--- src/rtl/add_mul_mix_seq.sv ---
// rtl/add_mul_mix_seq.sv - (a+b)*(c+d) via iterative shift-add multiplier; optional ADD_MUL_MIX_SAT_EN saturates result
module add_mul_mix_seq #(
   parameter int W = 4
) (
   input  logic             clk,
   input  logic             rst_n,
   input  logic             in_valid,
   output logic             in_ready,
   input  logic [W-1:0]     a,
   input  logic [W-1:0]     b,
   input  logic [W-1:0]     c,
   input  logic [W-1:0]     d,
   output logic             out_valid,
   input  logic             out_ready,
   output logic [2*W-1:0]   result,
   output logic             ovf,
   output logic             busy
);

   localparam int PW = 2*W + 2;
   localparam int CW = $clog2(W + 1);
   localparam logic [CW-1:0] LAST = CW'(W);

   typedef enum logic [1:0] {IDLE, SUM, MUL, DONE} state_t;

   state_t          state;
   logic [W-1:0]    a_r, b_r, c_r, d_r;
   logic [PW-1:0]   mcand, acc;
   logic [W:0]      mplier;
   logic [CW-1:0]   cnt;

   logic [W:0]      s1, s2;
   logic [PW-1:0]   acc_nxt;
   logic            ovf_nxt;
   logic [2*W-1:0]  res_nxt;

   always_comb begin
      s1      = {1'b0, a_r} + {1'b0, b_r};
      s2      = {1'b0, c_r} + {1'b0, d_r};
      acc_nxt = mplier[0] ? (acc + mcand) : acc;
      ovf_nxt = |acc_nxt[PW-1:2*W];
`ifdef ADD_MUL_MIX_SAT_EN
      res_nxt = ovf_nxt ? {(2*W){1'b1}} : acc_nxt[2*W-1:0];
`else
      res_nxt = acc_nxt[2*W-1:0];
`endif
   end

   // result/ovf are captured from the final accumulate so out_valid rises on the last MUL edge
   always_ff @(posedge clk) begin
      if (!rst_n) begin
         state     <= IDLE;
         in_ready  <= 1'b1;
         out_valid <= 1'b0;
         busy      <= 1'b0;
         result    <= '0;
         ovf       <= 1'b0;
         cnt       <= '0;
         acc       <= '0;
         mcand     <= '0;
         mplier    <= '0;
         a_r       <= '0;
         b_r       <= '0;
         c_r       <= '0;
         d_r       <= '0;
      end else begin
         case (state)
            IDLE: begin
               if (in_valid) begin
                  a_r      <= a;
                  b_r      <= b;
                  c_r      <= c;
                  d_r      <= d;
                  in_ready <= 1'b0;
                  busy     <= 1'b1;
                  state    <= SUM;
               end
            end
            SUM: begin
               mcand  <= {{(W+1){1'b0}}, s1};
               mplier <= s2;
               acc    <= '0;
               cnt    <= '0;
               state  <= MUL;
            end
            MUL: begin
               acc    <= acc_nxt;
               mcand  <= mcand << 1;
               mplier <= mplier >> 1;
               cnt    <= cnt + CW'(1);
               if (cnt == LAST) begin
                  busy      <= 1'b0;
                  out_valid <= 1'b1;
                  result    <= res_nxt;
                  ovf       <= ovf_nxt;
                  state     <= DONE;
               end
            end
            DONE: begin
               if (out_ready) begin
                  out_valid <= 1'b0;
                  in_ready  <= 1'b1;
                  state     <= IDLE;
               end
            end
            default: state <= IDLE;
         endcase
      end
   end

endmodule

--- config.mk ---
export PLATFORM = asap7
export DESIGN_NAME = add_mul_mix_seq
export DESIGN_NICKNAME = d
export VERILOG_FILES = /design/src/rtl/add_mul_mix_seq.sv
export SDC_FILE = /design/constraint.sdc
export NUM_CORES = 1
export LEC_CHECK = 0
export ABC_CLOCK_PERIOD_IN_PS = 390
export BUFFER_PORTS_ARGS = -buffer_cell BUFx2_ASAP7_75t_R
export CAP_MARGIN = 10
export CORE_UTILIZATION = 45
export CORNER = BC
export CTS_CLUSTER_DIAMETER = 40
export DETAILED_ROUTE_END_ITERATION = 8
export PLACE_DENSITY = 0.64
export SETUP_SLACK_MARGIN = 20.0
export SLEW_MARGIN = 20
export SYNTH_ARGS = -nofsm -noshare
export SYNTH_HDL_FRONTEND = slang
export SYNTH_SLANG_ARGS = --single-unit
--- constraint.sdc ---
# times in ps, capacitances in fF
create_clock -name clk -period 390 [get_ports clk]
set_input_delay 78 -clock clk [delete_from_list [all_inputs] [get_ports clk]]
set_output_delay 78 -clock clk [all_outputs]
set_load 2 [all_outputs]
==> results of run 1 <==
Yosys cell counts, types with 14 or more instances:
master	instances	area (µm²)
DFFHQNx1	58	16.91
INVx1	53	2.318
OA211x2	41	4.782
AO21x1	26	2.274
BUFx2	25	1.823
OA21x2	21	2.143
NOR2x1	20	1.750
OR2x2	19	1.662
NAND2x1	17	1.487
OR3x1	17	1.487
AND2x2	14	1.225
power groups by stage:
| stage | registers (W) | logic (W) | clock network (W) |
|---|---|---|---|
| 3_3_place_gp | 0.000268 | 0.000117 | 0 |
| 6_report | 0.000260 | 0.000117 | 0.000223 |
| 3_5_place_dp | 0.000268 | 0.000118 | 0 |
| 5_1_grt | 0.000261 | 0.000123 | 0.000234 |
| 2_1_floorplan | 0.000260 | 0.000118 | 0 |
| 4_1_cts | 0.000260 | 0.000118 | 0.000225 |
per-layer routing:
layer,global-route usage [%],vias up,part of all wire [%],wire length (µm)
M5,2.037,0,2.4,22
M7,0,-,0,0
M2,16.27,1990,42,390
M1,-,1482,-,-
M4,2.982,22,6.8,63
M3,14.23,145,48,448
M6,0,0,0,0
flip-flops by register name (all words and copies together) (netlist names), 4 cells and up:
register and cells:
b_r 4, result 8, mplier 5, d_r 4
c_r 4, a_r 4, acc 10, mcand 10
metrics by stage:
stage,std cells,worst slack [ps]
global placement,507,142.2
global route,523,129.4
finish,523,138.0
floorplan,428,148.7
CTS,523,139.7
detailed placement,507,138.6
placed cells by master (no fill, tap or decap), drive strengths merged, types with 13 or more instances in the layout:
| cell | synthesis | final |
|---|---|---|
| AND2 | 14 | 14 |
| AND3 | 13 | 13 |
| AO21 | 27 | 27 |
| BUF | 37 | 50 |
| DFFHQN | 58 | 58 |
| INV | 53 | 55 |
| NAND2 | 17 | 17 |
| NOR2 | 20 | 20 |
| OA21 | 21 | 21 |
| OA211 | 41 | 41 |
| OR2 | 19 | 19 |
| OR3 | 17 | 17 |
| XNOR2 | 15 | 15 |
final cells by class:
type	instances	area share, %
clock inverters	2	0.2532
clock buffers	14	3.495
flip-flops and latches	58	29.37
inverters	53	4.026
well taps	80	4.052
multi-input cells	280	54.12
repair buffers	36	4.685
kinds of logic after synthesis:
| group | after synthesis | synth area share, % |
|---|---|---|
| fa+ha+maj | 8 | 2.772 |
| xor+xnor | 21 | 6.333 |
| compound gates | 131 | 28.40 |
| flops | 58 | 31.53 |
| buf+inv | 90 | 10.38 |
| simple gates | 120 | 20.58 |
how the worst min path moves through the flow:
stage / end / depth (start not counted) / slack [ps] / start
CTS: d_r[1]$_SDFFE_PN0P_ / 2 / 49 / d[1]
global route: d_r[1]$_SDFFE_PN0P_ / 2 / 47 / d[1]
detailed placement: busy$_SDFFE_PN0P_ / 2 / 50 / busy$_SDFFE_PN0P_
floorplan: busy$_SDFFE_PN0P_ / 2 / 47 / busy$_SDFFE_PN0P_
finish: a_r[2]$_SDFFE_PN0P_ / 2 / 50 / a[2]
global placement: in_ready$_SDFFE_PN1P_ / 2 / 50 / in_ready$_SDFFE_PN1P_
worst max-delay path, cell delays in order, from the launching register on:
cell,delay (ps)
DFFHQNx1,49
INVx1,18
FAx1,30
OAI21x1,16
AO221x1,32
AND3x1,19
OR5x1,33
AND3x1,17
OR2x2,17
OA21x2,16
==> results.json, run 1 <==
{
  "wl_per_cell_um": 1.767,
  "cts_made_buffers": 9,
  "dieArea_um2": 166.8,
  "fp.dieW_um": 12.92,
  "synth_async_sr_flop_share_pct": 0,
  "netSwitchingPower_w": 0.0001629,
  "grt_pass1_wl_um": 1570,
  "vias": 3639,
  "grt-ovfl-total": 0,
  "cts_root_buf": "BUFx4",
  "seqCellArea_um2": 16.91,
  "finish.instance_area_um2": 57.58,
  "end_kind": "flop",
  "cts_resized": 0,
  "critPathMaxFanout": 5,
  "place_area_um2": 55.42,
  "postCtsSetupBuffers": 0,
  "tns_ps": 0,
  "detail-route-antenna-nets": 0,
  "ys_warn_count": 1,
  "total_power_w": 0.0006006,
  "r2r-start": "acc[1]$_SDFFE_PN0P_",
  "layout-drive-gt1-share_pct": 39.50,
  "first_pass_iters": 4,
  "diodes": 0,
  "grt_pass1_vias": 3449,
  "cp.arrival_ps": 295,
  "core-area_um2": 117.2,
  "p_clk_share_pct": 37.1,
  "final_nets": 464,
  "syn_area_um2": 53.64,
  "swShare_pct": 27.13,
  "power_frac_comb_pct": 19.5,
  "vias_per_cell": 6.958,
  "rr_worst_depth": 9,
  "cap_violations": 0,
  "grt_max_degree": 50,
  "ys_seq_elements": 58,
  "drt_wl_total_um": 924,
  "final_core_util_pct": 49.12,
  "tightest_slew_ps": 132.6,
  "rrSetupSlack_ps": 138,
  "seqPwrFrac_pct": 43.4,
  "setup_viol": 0,
  "drc": 0,
  "drv_slew": 0,
  "ir_drop_mv": 9.107,
  "fmax_mhz": 3969,
  "netlist-cell-type-count": 38,
  "min_period_ps": 252.0,
  "startpoint_type": "flop",
  "synth_flop_cell": "DFFHQNx1",
  "clk_pin_slew_ps": 16,
  "reg2reg_to": "ovf$_SDFFE_PN0P_",
  "leakage_nw": 36.57,
  "crit_required_ps": 433,
  "initial_core_util_pct": 45.76,
  "postCtsHoldBufs": 0,
  "skew_ps": 2.751,
  "design.portCount": 32,
  "fin_hold_ws_ps": 50.37,
  "die_h_um": 12.92,
  "gp_congestion": 0.5202,
  "numClockSinks": 58,
  "rows": 40,
  "p_int_w": 0.0004376,
  "hp-class": "in -> reg",
  "powerDensity_mw_per_mm2": 10430,
  "hpwlAfterDp_um": 638.7,
  "cts_max_path_buffers": 2,
  "htreeDepth": 3,
  "slew_headroom_pct": 58.56,
  "io_buffers": 31,
  "multi_input_area_um2": 31.16,
  "finalCritPeriodShare_pct": 64.61,
  "syn_inst": 428,
  "status": "complete, no violations",
  "cts_tree": "done",
  "initialDrtViolationCount": 80,
  "rsz0062_at_grt": "false",
  "hold_violations": 0,
  "worstSetupEndpoint": "ovf$_SDFFE_PN0P_",
  "crit_type": "reg -> reg",
  "synth_seq_area_share_pct": 31.53,
  "area_growth_pct": 7.339,
  "crit_start": "acc[1]$_SDFFE_PN0P_",
  "avgSynthCellArea_um2": 0.1253,
  "nFillCells": 592,
  "synthesis.nets": 454,
  "worstSkewPairLatency_ps": 46,
  "grtUsageTotal_pct": 7.252
}
No activity file was read; power rests on OpenSTA's default activity.
==> run 2: changes to the inputs <==
--- a/config.mk
+++ b/config.mk
@@ -5,14 +5,14 @@
 export SDC_FILE = /design/constraint.sdc
 export NUM_CORES = 1
 export LEC_CHECK = 0
-export ABC_CLOCK_PERIOD_IN_PS = 390
+export ABC_CLOCK_PERIOD_IN_PS = 210
 export BUFFER_PORTS_ARGS = -buffer_cell BUFx2_ASAP7_75t_R
 export CAP_MARGIN = 10
 export CORE_UTILIZATION = 45
 export CORNER = BC
 export CTS_CLUSTER_DIAMETER = 40
 export DETAILED_ROUTE_END_ITERATION = 8
-export PLACE_DENSITY = 0.64
+export PLACE_DENSITY = 0.66
 export SETUP_SLACK_MARGIN = 20.0
 export SLEW_MARGIN = 20
 export SYNTH_ARGS = -nofsm -noshare
==> constraint.sdc (replaced) <==
# times in ps, capacitances in fF
create_clock -name clk -period 210 [get_ports clk]
set_input_delay 42 -clock clk [delete_from_list [all_inputs] [get_ports clk]]
set_output_delay 42 -clock clk [all_outputs]
set_load 2 [all_outputs]
==> run 2 against run 1 <==
  * The flow now finishes with violations (setup timing)
  * Sequential power up 82%
  * Combinational power up 120%
  * Total power up 110%
  * Cell count up 10%
  * Largest cell class unchanged
==> results.json, run 2 (synthesis gave the netlist of run 1 again) <==
{
  "diodes": 0,
  "layout-drive-gt1-share_pct": 47.28,
  "final_cell_mix": "BUFx3 (56), DFFHQNx1 (54), INVx1 (52), OA211x2 (41), BUFx2 (31)",
  "startpoint_type": "flop",
  "crit_chain": "NOR2x1, FAx1, OAI21x1, AO221x2, AND3x1, OR5x1, AND3x1, OR2x2, OA21x2",
  "vias": 3881,
  "grt-ovfl-total": 0,
  "gp_congestion": 0.5461,
  "critPathSlowestCell": "DFFHQNx2",
  "tightest_slew_ps": 76.67,
  "holdPathEnd": "b_r[0]$_SDFFE_PN0P_",
  "fmax_mhz": 4427,
  "powerDensity_mw_per_mm2": 20260,
  "finalCritPeriodShare_pct": 107.6,
  "reg_top3": "acc (10), mcand (10), result (8)",
  "cap_violations": 0,
  "detail-route-antenna-nets": 0,
  "worstSkewPairLatency_ps": 47,
  "drt_wl_total_um": 997,
  "crit_required_ps": 254,
  "end_kind": "flop",
  "path_common_cell": "AND3x1",
  "worst_slack_ps": -15.90,
  "mostFrequentLayoutCell": "BUFx3",
  "critical_path_buf_inv_count": 0,
  "crit_family": "simple AND/OR/NAND/NOR gates",
  "min_period_ps": 225.9,
  "io_buffers": 31,
  "initial_core_util_pct": 45.76,
  "post-place-cells": 551,
  "hold_path_startpoint": "b[0]",
  "cts_max_path_buffers": 2,
  "fin_hold_ws_ps": 13.56,
  "drc": 0,
  "area_growth_pct": 18.29,
  "rr_worst_depth": 9,
  "finish.instance_area_um2": 63.45,
  "numClockSinks": 58,
  "core-area_um2": 117.2,
  "final_nets": 518,
  "setup_viol": 10,
  "hp-class": "in -> reg",
  "postCtsHoldBufs": 0,
  "critPathMaxFanout": 4,
  "finalNonFillerCells": 577,
  "rows": 40,
  "hold_violations": 0,
  "grt_pass1_wl_um": 1678,
  "holdPathStages": 2,
  "dr_wl_m4_um": 70,
  "initialDrtViolationCount": 109,
  "cts_made_buffers": 9,
  "wl_m2_um": 390,
  "fp.dieW_um": 12.92,
  "cts_tree": "done",
  "violations": "setup timing",
  "leakage_nw": 44.95,
  "first_pass_iters": 3,
  "crit_type": "reg -> reg",
  "status": "finished with violations",
  "design.portCount": 32,
  "multi_input_area_um2": 31.29,
  "m3WireLength_um": 518,
  "grt_pass1_vias": 3771,
  "grtUsageTotal_pct": 7.789,
  "clk_pin_slew_ps": 16,
  "die_h_um": 12.92,
  "htreeDepth": 3,
  "skew_ps": 2.527,
  "nFillCells": 640,
  "dieArea_um2": 166.8,
  "cp.arrival_ps": 270,
  "rrSetupSlack_ps": -16,
  "wl_per_cell_um": 1.728,
  "dp_slack_ps": -19.13,
  "slew_headroom_pct": 76.04,
  "ir_drop_mv": 8.473,
  "r2r-start": "mcand[0]$_SDFFE_PN0P_",
  "vias_per_cell": 6.726,
  "cts_root_buf": "BUFx4",
  "hpwlAfterDp_um": 722,
  "grt_max_degree": 35,
  "place_area_um2": 59.46,
  "reg2reg_to": "ovf$_SDFFE_PN0P_",
  "drv_slew": 0,
  "seqCellArea_um2": 16.97,
  "rsz0062_at_grt": "true",
  "cpPeakStageDelay_ps": 44
}
run 2: cell count changes in the layout (fill, tap and decap cells not counted), moves of 2 or more:
cell	delta
BUFx3	+51
BUFx24	+2
DFFHQNx2	+4
AND2x4	+2
BUFx6f	+3
DFFHQNx1	-4
AND2x2	-2
INVx3	-2
run 2: area by class of cell:
type	instances	area share (%)
repair buffers	90	11.97
flip-flops and latches	58	26.75
well taps	80	3.676
inverters	53	3.676
clock buffers	15	4.435
clock inverters	1	0.1838
multi-input cells	280	49.31
run 2: worst reg2reg max path: stages, from the launching register on:
cell and delay [ps]:
DFFHQNx2 44, NOR2x1 14, FAx1 25, OAI21x1 15, AO221x2 32, AND3x1 17
OR5x1 27, AND3x1 15, OR2x2 17, OA21x2 16
run 2: how the worst max path moves through the flow:
stage | startpoint | endpoint | slack (ps) | depth (start not counted)
floorplan | mcand[0]$_SDFFE_PN0P_ | acc[6]$_SDFFE_PN0P_ | -21 | 9
global placement | acc[0]$_SDFFE_PN0P_ | acc[6]$_SDFFE_PN0P_ | -15 | 9
detailed placement | acc[0]$_SDFFE_PN0P_ | acc[6]$_SDFFE_PN0P_ | -19 | 9
CTS | acc[0]$_SDFFE_PN0P_ | acc[6]$_SDFFE_PN0P_ | -16 | 9
global route | mcand[0]$_SDFFE_PN0P_ | ovf$_SDFFE_PN0P_ | -21 | 9
finish | mcand[0]$_SDFFE_PN0P_ | ovf$_SDFFE_PN0P_ | -16 | 9
run 2: metal layers:
layer,GRT usage (%),vias up,share of wire [%]
M1,-,1591,-
M2,16.37,2118,39
M6,0,0,0
M7,0,-,0
M3,16.27,149,52
M4,3.559,23,7.0
M5,1.714,0,1.7
run 2: repair_timing:
action	CTS	global route
endpoints found under the setup margin	16	19
endpoints found under the hold margin	0	0
gates cloned	0	0
gates resized for setup	0	5
setup buffers	4	6
pin swaps	12	16
run 2: metrics by stage:
step | total power, W | util [%] | setup TNS [ps]
2_1_floorplan | 0.0007041 | - | -77.95
6_report | 0.001285 | 54.13 | -85.44
3_3_place_gp | 0.0007407 | 50.72 | -65.02
3_5_place_dp | 0.0007428 | 50.72 | -83.74
5_1_grt | 0.001317 | 54.13 | -144.7
4_1_cts | 0.001285 | 53.52 | -62.96
run 2: report_power, final:
group	internal, W	switching, W
clock	0.000371	0.000178
sequential	0.000451	0.0000230
combinational	0.000138	0.000125
total	0.000959	0.000326
==> run 3: changes to the inputs <==
--- a/config.mk
+++ b/config.mk
@@ -5,6 +5,7 @@
 export SDC_FILE = /design/constraint.sdc
 export NUM_CORES = 1
 export LEC_CHECK = 0
+export ABC_AREA = 1
 export ABC_CLOCK_PERIOD_IN_PS = 210
 export BUFFER_PORTS_ARGS = -buffer_cell BUFx2_ASAP7_75t_R
 export CAP_MARGIN = 10
==> run 3 against run 2 <==
  * The run now ends clean
  * Largest power group is now sequential cells
  * Largest cell class unchanged
  * Global-route usage down 0.31 points
  * Routed wire length down 13%
  * Setup slack better by 26 ps
  * Area after synthesis down 7.0%
  * Synthesized cell count down 6.3%
==> results.json, run 3 <==
{
  "status": "complete, no violations",
  "powerDensity_mw_per_mm2": 17150,
  "synth_fa_ha_area_share_pct": 2.748,
  "rsz0062_at_grt": "true",
  "leakage_nw": 38.41,
  "drc": 0,
  "synthesis.nets": 427,
  "synth_most_common_cell": "INVx1",
  "cts_made_buffers": 9,
  "area_growth_pct": 15.41,
  "reg2reg_to": "acc[2]$_SDFFE_PN0P_",
  "netlist-cell-type-count": 37,
  "die_h_um": 12.53,
  "ir_drop_mv": 3.995,
  "tightest_slew_ps": 74.37,
  "synth_compound_area_share_pct": 29.96,
  "syn_area_um2": 49.88,
  "grt-ovfl-total": 0,
  "nFillCells": 566,
  "finalCritPeriodShare_pct": 94.98,
  "ys_top_cells_by_area": "DFFHQNx1 (34%), OA21x2 (9.8%), NOR2x1 (7.5%), AOI21x1 (6.5%), INVx1 (5.5%)",
  "worst_slack_ps": 10.55,
  "worstSkewPairLatency_ps": 45,
  "first_pass_iters": 3,
  "holdPathStages": 2,
  "grt_max_degree": 39,
  "multi_input_area_um2": 27.80,
  "hp-class": "in -> reg",
  "avgSynthCellArea_um2": 0.1244,
  "htreeDepth": 3,
  "finalNonFillerCells": 537,
  "rrSetupSlack_ps": 11,
  "crit_required_ps": 247,
  "ys_seq_elements": 58,
  "end_kind": "flop",
  "cap_violations": 0,
  "cts_tree": "done",
  "numClockSinks": 58,
  "fp.dieW_um": 12.53,
  "detail-route-antenna-nets": 0,
  "core-area_um2": 107.5,
  "postCtsHoldBufs": 0,
  "grt_pass1_wl_um": 1474,
  "final_cell_mix": "INVx1 (61), DFFHQNx1 (53), OA21x2 (48), NOR2x1 (42), BUFx2 (42)",
  "rows": 38,
  "gp_congestion": 0.5241,
  "post-place-cells": 505,
  "crit_type": "reg -> reg",
  "clk_pin_slew_ps": 23,
  "min_period_ps": 199.5,
  "rr_worst_depth": 9,
  "cts_max_path_buffers": 2,
  "synth-simple-area-share_pct": 18.27,
  "layout-drive-gt1-share_pct": 41.00,
  "dr_wl_m4_um": 61,
  "reg_top3": "acc (10), mcand (10), result (8)",
  "holdPathEnd": "a_r[1]$_SDFFE_PN0P_",
  "netlist_top_cells_count": "INVx1 (63), DFFHQNx1 (58), OA21x2 (48), NOR2x1 (43), AOI21x1 (28)",
  "dieArea_um2": 157.0,
  "synth_flop_cell": "DFFHQNx1",
  "io_buffers": 31,
  "r2r-start": "acc[0]$_SDFFE_PN0P_",
  "drv_slew": 0,
  "grt_pass1_vias": 3338,
  "grtUsageTotal_pct": 7.475,
  "mostFrequentLayoutCell": "INVx1",
  "vias": 3329,
  "final_nets": 482,
  "seqCellArea_um2": 16.99,
  "synth_comb_area_leader": "compound AO/OA/AOI/OAI gates",
  "setup_viol": 0,
  "synth_seq_area_share_pct": 33.91,
  "fmax_mhz": 5014,
  "total_power_w": 0.0009870,
  "hpwlAfterDp_um": 647.7,
  "drt_wl_total_um": 871,
  "wl_m2_um": 381,
  "initial_core_util_pct": 46.41,
  "tns_ps": 0,
  "dp_slack_ps": 5.898,
  "vias_per_cell": 6.199,
  "synth_top_area_share_pct": 33.91,
  "skew_ps": 3.885,
  "ys_warn_count": 1,
  "startpoint_type": "flop",
  "m3WireLength_um": 401,
  "design.portCount": 32,
  "hold_path_startpoint": "a[1]",
  "crit_start": "acc[0]$_SDFFE_PN0P_",
  "final_core_util_pct": 53.55,
  "critPathMaxFanout": 2,
  "initialDrtViolationCount": 47,
  "slew_headroom_pct": 76.76,
  "synth-xor-area-share_pct": 4.619,
  "wl_per_cell_um": 1.622,
  "syn_inst": 401,
  "synth_async_sr_flop_share_pct": 0,
  "cts_root_buf": "BUFx2",
  "diodes": 0,
  "synth_area_leader_cell": "DFFHQNx1",
  "hold_violations": 0,
  "cp.arrival_ps": 236
}
[run 3: cell types whose count changed after synthesis, sizes merged, moves of 15 or more]
cell | previous run | this run
NOR2 | 20 | 46
OR3 | 17 | 1
INV | 53 | 70
AOI21 | 7 | 28
OA211 | 41 | 3
OA21 | 21 | 48
OR2 | 19 | 4
BUF | 37 | 22
[run 3: cells by family after synthesis]
kind of cell | after synthesis
compound gates | 134
xor+xnor | 14
fa+ha+maj | 7
buf+inv | 92
flops | 58
simple gates | 96
[run 3: repair_timing]
action	in CTS	in global routing
pin swaps	4	10
setup endpoints to repair	11	12
setup buffers	12	4
resized for setup	4	3
[run 3: worst max path at each step]
| stage | to | slack (ps) |
|---|---|---|
| 3_3_place_gp | result[6]$_SDFFE_PN0P_ | 8 |
| 4_1_cts | acc[6]$_SDFFE_PN0P_ | 14 |
| 5_1_grt | acc[6]$_SDFFE_PN0P_ | 5 |
| 6_report | acc[2]$_SDFFE_PN0P_ | 11 |
| 3_5_place_dp | result[6]$_SDFFE_PN0P_ | 6 |
| 2_1_floorplan | result[6]$_SDFFE_PN0P_ | 8 |
[run 3: area by class of cell]
type	instances	area share [%]
inverters	70	5.572
repair buffers	66	9.752
flip-flops and latches	58	29.51
well taps	76	3.850
clock buffers	16	3.014
multi-input cells	251	48.30
[run 3: power by group]
part,switching (W),internal (W)
Clock,0.000152,0.000187
Combinational,0.000103,0.0000879
Sequential,0.0000146,0.000442
[run 3: worst max-delay path, cell delays in order, from the launching register on]
cell and delay [ps]:
DFFHQNx2 48, NOR2x2 13, FAx1 22, INVx1 16, BUFx3 17, BUFx6f 12
AO21x1 17, OAI22x1 14, AO21x1 17, AND2x2 14
[run 3: routing by layer]
metal	vias to the layer above	part of all wire (%)	track usage (%)
M6	0	0	0
M7	-	0	0
M5	0	3.1	2.423
M1	1375	-	-
M4	25	7.0	3.073
M3	119	46	14.12
M2	1810	44	17.13
[run 3: through the flow]
| stage | instance area, µm² | hold slack, ps |
|---|---|---|
| after floorplan | 49.92 | 35.13 |
| after global placement | 54.00 | 36.23 |
| after detailed placement | 54.00 | 36.25 |
| after CTS | 57.02 | 6.478 |
| after global routing | 57.56 | 3.388 |
| final | 57.56 | 8.310 |
